**src/rtl/evm_pkg.sv**
```systemverilog
// Shared state encoding and default sizing for the electronic voting machine.
package evm_pkg;

  typedef enum logic [1:0] {
    IDLE   = 2'd0,
    OPEN   = 2'd1,
    HOLD   = 2'd2,
    CLOSED = 2'd3
  } state_e;

  localparam int NUM_PARTIES_DEF = 4;
  localparam int CNT_W_DEF       = 8;
  localparam int TOTAL_W_DEF     = 10;

endpackage

```
**src/rtl/evm_btn_edge.sv**
```systemverilog
// Cast-button rising-edge detector. After reset the button must be seen low
// once before any edge is reported, so a button held through reset casts nothing.
module evm_btn_edge (
  input  logic clk,
  input  logic rst_n,
  input  logic btn,
  output logic rise
);

  logic btn_q;
  logic armed_q;

  always_ff @(posedge clk or negedge rst_n) begin
    if (!rst_n) begin
      btn_q   <= 1'b0;
      armed_q <= 1'b0;
    end else begin
      btn_q <= btn;
      if (!btn) armed_q <= 1'b1;
    end
  end

  assign rise = btn & ~btn_q & armed_q;

endmodule

```
**src/rtl/evm_param.sv**
```systemverilog
// Parameterised voting machine: session FSM, saturating per-party tallies,
// registered count readout. Define EVM_WINNER_EN to add the winner/tie outputs.
module evm_param
  import evm_pkg::*;
#(
  parameter int NUM_PARTIES = NUM_PARTIES_DEF,
  parameter int CNT_W       = CNT_W_DEF,
  parameter int TOTAL_W     = TOTAL_W_DEF
) (
  input  logic                           clk,
  input  logic                           rst_n,
  input  logic                           start_vote,
  input  logic                           close_vote,
  input  logic                           btn,
  input  logic [NUM_PARTIES-1:0]         vote_input,
  input  logic [$clog2(NUM_PARTIES)-1:0] rd_sel,
  output logic [NUM_PARTIES-1:0]         party_led,
  output logic                           vote_accepted,
  output logic                           invalid_vote,
  output logic [TOTAL_W-1:0]             total_votes,
  output logic [CNT_W-1:0]               rd_count,
  output logic                           closed
`ifdef EVM_WINNER_EN
  ,
  output logic [NUM_PARTIES-1:0]         winner,
  output logic                           tie
`endif
);

  localparam logic [CNT_W-1:0]   CNT_MAX   = '1;
  localparam logic [TOTAL_W-1:0] TOTAL_MAX = '1;

  state_e                   state_q, state_d;
  logic [CNT_W-1:0]         cnt_q [NUM_PARTIES];
  logic [TOTAL_W-1:0]       total_q;
  logic [NUM_PARTIES-1:0]   led_q;
  logic                     acc_q, acc_d;
  logic                     inv_q, inv_d;
  logic [CNT_W-1:0]         rd_q, rd_d;
  logic                     rise;
  logic                     target_full;
  logic                     vote_ok;

  evm_btn_edge u_btn_edge (
    .clk  (clk),
    .rst_n(rst_n),
    .btn  (btn),
    .rise (rise)
  );

  always_comb begin
    target_full = 1'b0;
    for (int i = 0; i < NUM_PARTIES; i++)
      if (vote_input[i] && cnt_q[i] == CNT_MAX) target_full = 1'b1;
  end

  assign vote_ok = ($countones(vote_input) == 1) && !target_full && (total_q != TOTAL_MAX);

  // Close has priority over everything, including a cast in the same cycle.
  always_comb begin
    state_d = state_q;
    acc_d   = 1'b0;
    inv_d   = 1'b0;
    case (state_q)
      IDLE:   if (start_vote) state_d = OPEN;
      OPEN: begin
        if (!start_vote) state_d = IDLE;
        else if (rise) begin
          state_d = HOLD;
          acc_d   = vote_ok;
          inv_d   = !vote_ok;
        end
      end
      HOLD: begin
        if (!start_vote) state_d = IDLE;
        else if (!btn)   state_d = OPEN;
      end
      CLOSED:  state_d = CLOSED;
      default: state_d = IDLE;
    endcase
    if (close_vote && state_q != CLOSED) begin
      state_d = CLOSED;
      acc_d   = 1'b0;
      inv_d   = 1'b0;
    end
  end

  always_comb begin
    rd_d = '0;
    for (int i = 0; i < NUM_PARTIES; i++)
      if (int'(rd_sel) == i) rd_d = cnt_q[i];
  end

  always_ff @(posedge clk or negedge rst_n) begin
    if (!rst_n) begin
      state_q <= IDLE;
      total_q <= '0;
      led_q   <= '0;
      acc_q   <= 1'b0;
      inv_q   <= 1'b0;
      rd_q    <= '0;
      for (int i = 0; i < NUM_PARTIES; i++) cnt_q[i] <= '0;
    end else begin
      state_q <= state_d;
      acc_q   <= acc_d;
      inv_q   <= inv_d;
      rd_q    <= rd_d;
      if (acc_d) begin
        total_q <= total_q + 1'b1;
        led_q   <= vote_input;
      end
      for (int i = 0; i < NUM_PARTIES; i++)
        if (acc_d && vote_input[i]) cnt_q[i] <= cnt_q[i] + 1'b1;
    end
  end

  assign party_led     = led_q;
  assign vote_accepted = acc_q;
  assign invalid_vote  = inv_q;
  assign total_votes   = total_q;
  assign rd_count      = rd_q;
  assign closed        = (state_q == CLOSED);

`ifdef EVM_WINNER_EN
  logic [CNT_W-1:0]       best;
  logic [NUM_PARTIES-1:0] win_d, win_q;
  logic                   tie_d, tie_q;
  logic                   found;

  // Lowest index among the maximum tallies wins; any further match flags a tie.
  always_comb begin
    best  = '0;
    win_d = '0;
    tie_d = 1'b0;
    found = 1'b0;
    for (int i = 0; i < NUM_PARTIES; i++)
      if (cnt_q[i] > best) best = cnt_q[i];
    for (int i = 0; i < NUM_PARTIES; i++) begin
      if (cnt_q[i] == best) begin
        if (found) tie_d = 1'b1;
        else       win_d[i] = 1'b1;
        found = 1'b1;
      end
    end
  end

  always_ff @(posedge clk or negedge rst_n) begin
    if (!rst_n) begin
      win_q <= '0;
      tie_q <= 1'b0;
    end else if (state_q == CLOSED) begin
      win_q <= win_d;
      tie_q <= tie_d;
    end else begin
      win_q <= '0;
      tie_q <= 1'b0;
    end
  end

  assign winner = win_q;
  assign tie    = tie_q;
`endif

endmodule

```
**config.mk**
```make
export PLATFORM = asap7
export DESIGN_NAME = evm_param
export DESIGN_NICKNAME = d
export VERILOG_FILES = /design/src/rtl/evm_pkg.sv /design/src/rtl/evm_btn_edge.sv /design/src/rtl/evm_param.sv
export SDC_FILE = /design/constraint.sdc
export NUM_CORES = 1
export LEC_CHECK = 0
export BUFFER_PORTS_ARGS = -buffer_cell BUFx2_ASAP7_75t_R
export CORE_MARGIN = 2.5
export CORE_UTILIZATION = 50
export CORNER = TC
export DETAILED_ROUTE_END_ITERATION = 8
export GPL_ROUTABILITY_DRIVEN = 0
export PLACE_DENSITY_LB_ADDON = 0.08
export SLEW_MARGIN = 10
export SYNTH_ARGS = -nofsm -noshare
export SYNTH_HDL_FRONTEND = slang
export SYNTH_HIERARCHICAL = 1
export SYNTH_MINIMUM_KEEP_SIZE = 0
export SYNTH_SLANG_ARGS = --single-unit
```
**constraint.sdc**
```tcl
# times in ps, capacitances in fF
create_clock -name clk -period 330 [get_ports clk]
set_clock_uncertainty 5 [all_clocks]
set_input_delay 33 -clock clk [delete_from_list [all_inputs] [get_ports clk]]
set_output_delay 33 -clock clk [all_outputs]
set_load 2 [all_outputs]
```
==> metrics.yaml <==
detail_route.iter0.violations: 111
layout.filler_cells: 528
worst_slew_pin_slew_ps: 133
hold-path-cell-count: 3
crit_required_ps: 370
drtPass1Iterations: 4
clock_tree.root_cell: "BUFx2"
synthDistinctLibCells: 38
worst_ep_arrival_time_ps: 376
vias_in_the_first_global_route: 2986
reg2reg_from: "cnt_q[27]"
setup_ws_ps: -6.31
vdd_ir_drop_max_uv: 1810
yosys.area.top_type_share_pct: 48.5
critical-path-top-cell-by-count: "OR5x1"
antenna-diode-count: 0
critical_path.max_stage_delay_ps: 67
drv_cap: 0
cts.clk_slew.worst_paths_ps: 31
clock_tree.buffer_depth: 2
grt_pass1_wl_um: 1530
start_kind: "flip-flop"
netlist_top_cells_count: "62 x INVx1, 60 x DFFASRHQNx1, 26 x XNOR2x1"
violations: "negative setup slack"
fp.coreArea_um2: 90.8
pins_over_their_slew_limit: 0
remaining_drc_errors: 0
grt_start_max_net_pins: 61
max_fanout_on_critical_path: 5
placedInstanceArea_um2: 56.2
cts_htree_levels: 3
syn_to_final_growth_pct: 26.2
finalInstanceArea_um2: 59.2
setup_viol: 14
worst_skew_pair.late_latency_ps: 63
grt_use_m4_pct: 2.25
grt-busiest-layer: "M2"
maxSlewHeadroom_pct: 58.3
overflow: 0
gr-usage-all-layers_pct: 5.59
postSynthRegisterBits: 60
crit_path_cell_trace: "OR5x1 > OR5x1 > OA31x2 > NAND3x2 > BUFx6f > INVx8 > AND4x2 > XNOR2x2"
synth_sequential_area_ratio_pct: 48.5
setup_repair_after_global_routing_missed_its_margin: "yes"
pwr_density_cell_nw_per_um2: 5910
worst_path_max_delay_cell: "DFFASRHQNx1"
detailed_placer_s_ending_hpwl_um: 701
synth_area_per_cell_um2: 0.155
port_buffers: 35
clock_sink_count: 60
criticalPathCategory: "reg -> reg"
groute.layer.m2.usage_pct: 12.3
synthCells: 303
post-synth-top-area-cell: "DFFASRHQNx1"
die_width_um: 14.7
fraction_of_layout_instances_using_a_drive_strength_above_1_pct: 36.2
route.final.wire_length_um: 955
synth-main-ff-cell: "DFFASRHQNx1"
drt-wirelength-per-cell_um: 1.81
place.detailed.instances: 495
detail-route-antenna-nets: 0
reg2reg_to: "cnt_q[14]"
detail_route.vias_per_cell: 6.00
top_level_ports: 36
die_h_um: 14.7
yosys-top-cells-area: "DFFASRHQNx1 48%, XNOR2x1 9.7%, INVx1 5.8%"
cts_inserted_buffers: 9
timing.final.crit_period_ps: 336
outcome: "finished with violations"
reg2regPathDepth: 8
initial_utilization_pct: 51.7
cts_tree: "done"
synth.most_common_cell: "INVx1"
route.vias.total: 3170
hold_path_class: "in -> reg"
regToRegSetupSlack_ps: -6
hold_violation_total_from_the_final_report: 0
grt_util_m3_pct: 11.0
nNetsFinal: 465
static_leakage_power_nw: 52.8
worst_hold_path.endpoint: "state_q[0]"
synth.cell_area_um2: 46.9
holdCritStartpoint: "close_vote"
synth_async_sr_flop_share_pct: 100
max_clock_freq_mhz: 2970
yosys_warnings: 33
rows: 35
design.die.area_um2: 216
crit_path_end_kind: "flip-flop"
layout_worst_path_cycle_share_pct: 102
stdcell_count: 528
-- how the worst max path moves through the flow --
stage,depth (start not counted),startpoint,end
2_1_floorplan,8,cnt_q[19],cnt_q[16]
3_3_place_gp,7,cnt_q[28],cnt_q[14]
3_5_place_dp,7,cnt_q[27],cnt_q[14]
4_1_cts,8,cnt_q[27],cnt_q[14]
5_1_grt,8,cnt_q[27],cnt_q[14]
6_report,8,cnt_q[27],cnt_q[14]
-- layout by cell type (no fill, tap or decap), types with 12 or more instances in the layout --
master       count
TIEHIx1         60
INVx1           62
BUFx3           43
NAND2x1         12
DFFASRHQNx1     60
BUFx2           54
NOR2x1          14
AND3x2          12
XNOR2x1         26
AO21x1          20
-- sequential cells by signal, summed over array words and instances, names as in the netlist --
register / cells
cnt_q: 32
invalid_vote: 1
party_led: 4
rd_count: 8
state_q: 2
total_votes: 10
u_btn_edge/armed_q: 1
u_btn_edge/btn_q: 1
vote_accepted: 1
-- critical path, delay by kind of cell, from the launching register on --
kind                      cells  cell delay, ps
xor gates and xnor gates      1              28
buffers and inverters         2              37
AOI/OAI and AO/OA             1              35
and+or+nand+nor               4             144
DFF                           1              67
-- where the power goes --
part,switching (mW),internal (mW)
clock network,0.0782,0.0569
registers,0.00154,0.171
logic,0.0265,0.0160
-- cells by family after synthesis --
| logic type | Yosys count | share of synthesized area (%) |
|---|---|---|
| compound gates | 44 | 9.82 |
| xor+xnor | 34 | 12.5 |
| buf+inv | 76 | 9.45 |
| flops | 60 | 48.5 |
| other cells | 2 | 0.186 |
| simple gates | 87 | 19.6 |
-- per-layer routing --
metal	routed length (um)	share of wire [%]	vias up
M1	-	-	1188
M3	469	49	185
M5	25	2.6	0
M6	0	0	0
M7	0	0	-
M2	347	36	1771
M4	112	12	26
-- timing repair --
action | 4_1_cts | 5_1_grt
gates resized for setup | 2 | 1
setup endpoints to repair | 9 | 35
hold buffers | 6 | 3
pin swaps | 3 | 5
setup buffers | 6 | 0
gates cloned | 3 | 0
hold endpoints to repair | 72 | 21
-- area by class of cell --
class	count	area [um^2]	share of cell area, %
clock buffers	12	1.11	1.87
clock inverters	3	0.248	0.419
inverters	65	2.97	5.02
multi-input cells	165	19.8	33.4
flip-flops and latches	60	22.7	38.4
well taps	70	2.04	3.45
tie cells	60	2.62	4.43
repair buffers	90	7.41	12.5
repair inverters	3	0.262	0.443
-- per-stage QoR --
step | utilization [%] | setup WS (ps) | TNS [ps] | hold WS (ps) | total power [mW]
6_report | 65.2 | -6.31 | -35.4 | 6.06 | 0.350
5_1_grt | 65.2 | -13.6 | -203 | 0.427 | 0.362
4_1_cts | 64.8 | -4.09 | -17.7 | 0.136 | 0.351
3_5_place_dp | 61.8 | -3.79 | -11.5 | 39.8 | 0.219
3_3_place_gp | 61.8 | -0.426 | -0.426 | 39.0 | 0.218
2_1_floorplan | - | -5.10 | -12.1 | 6.84 | 0.205
No activity file was read; power rests on OpenSTA's default activity.
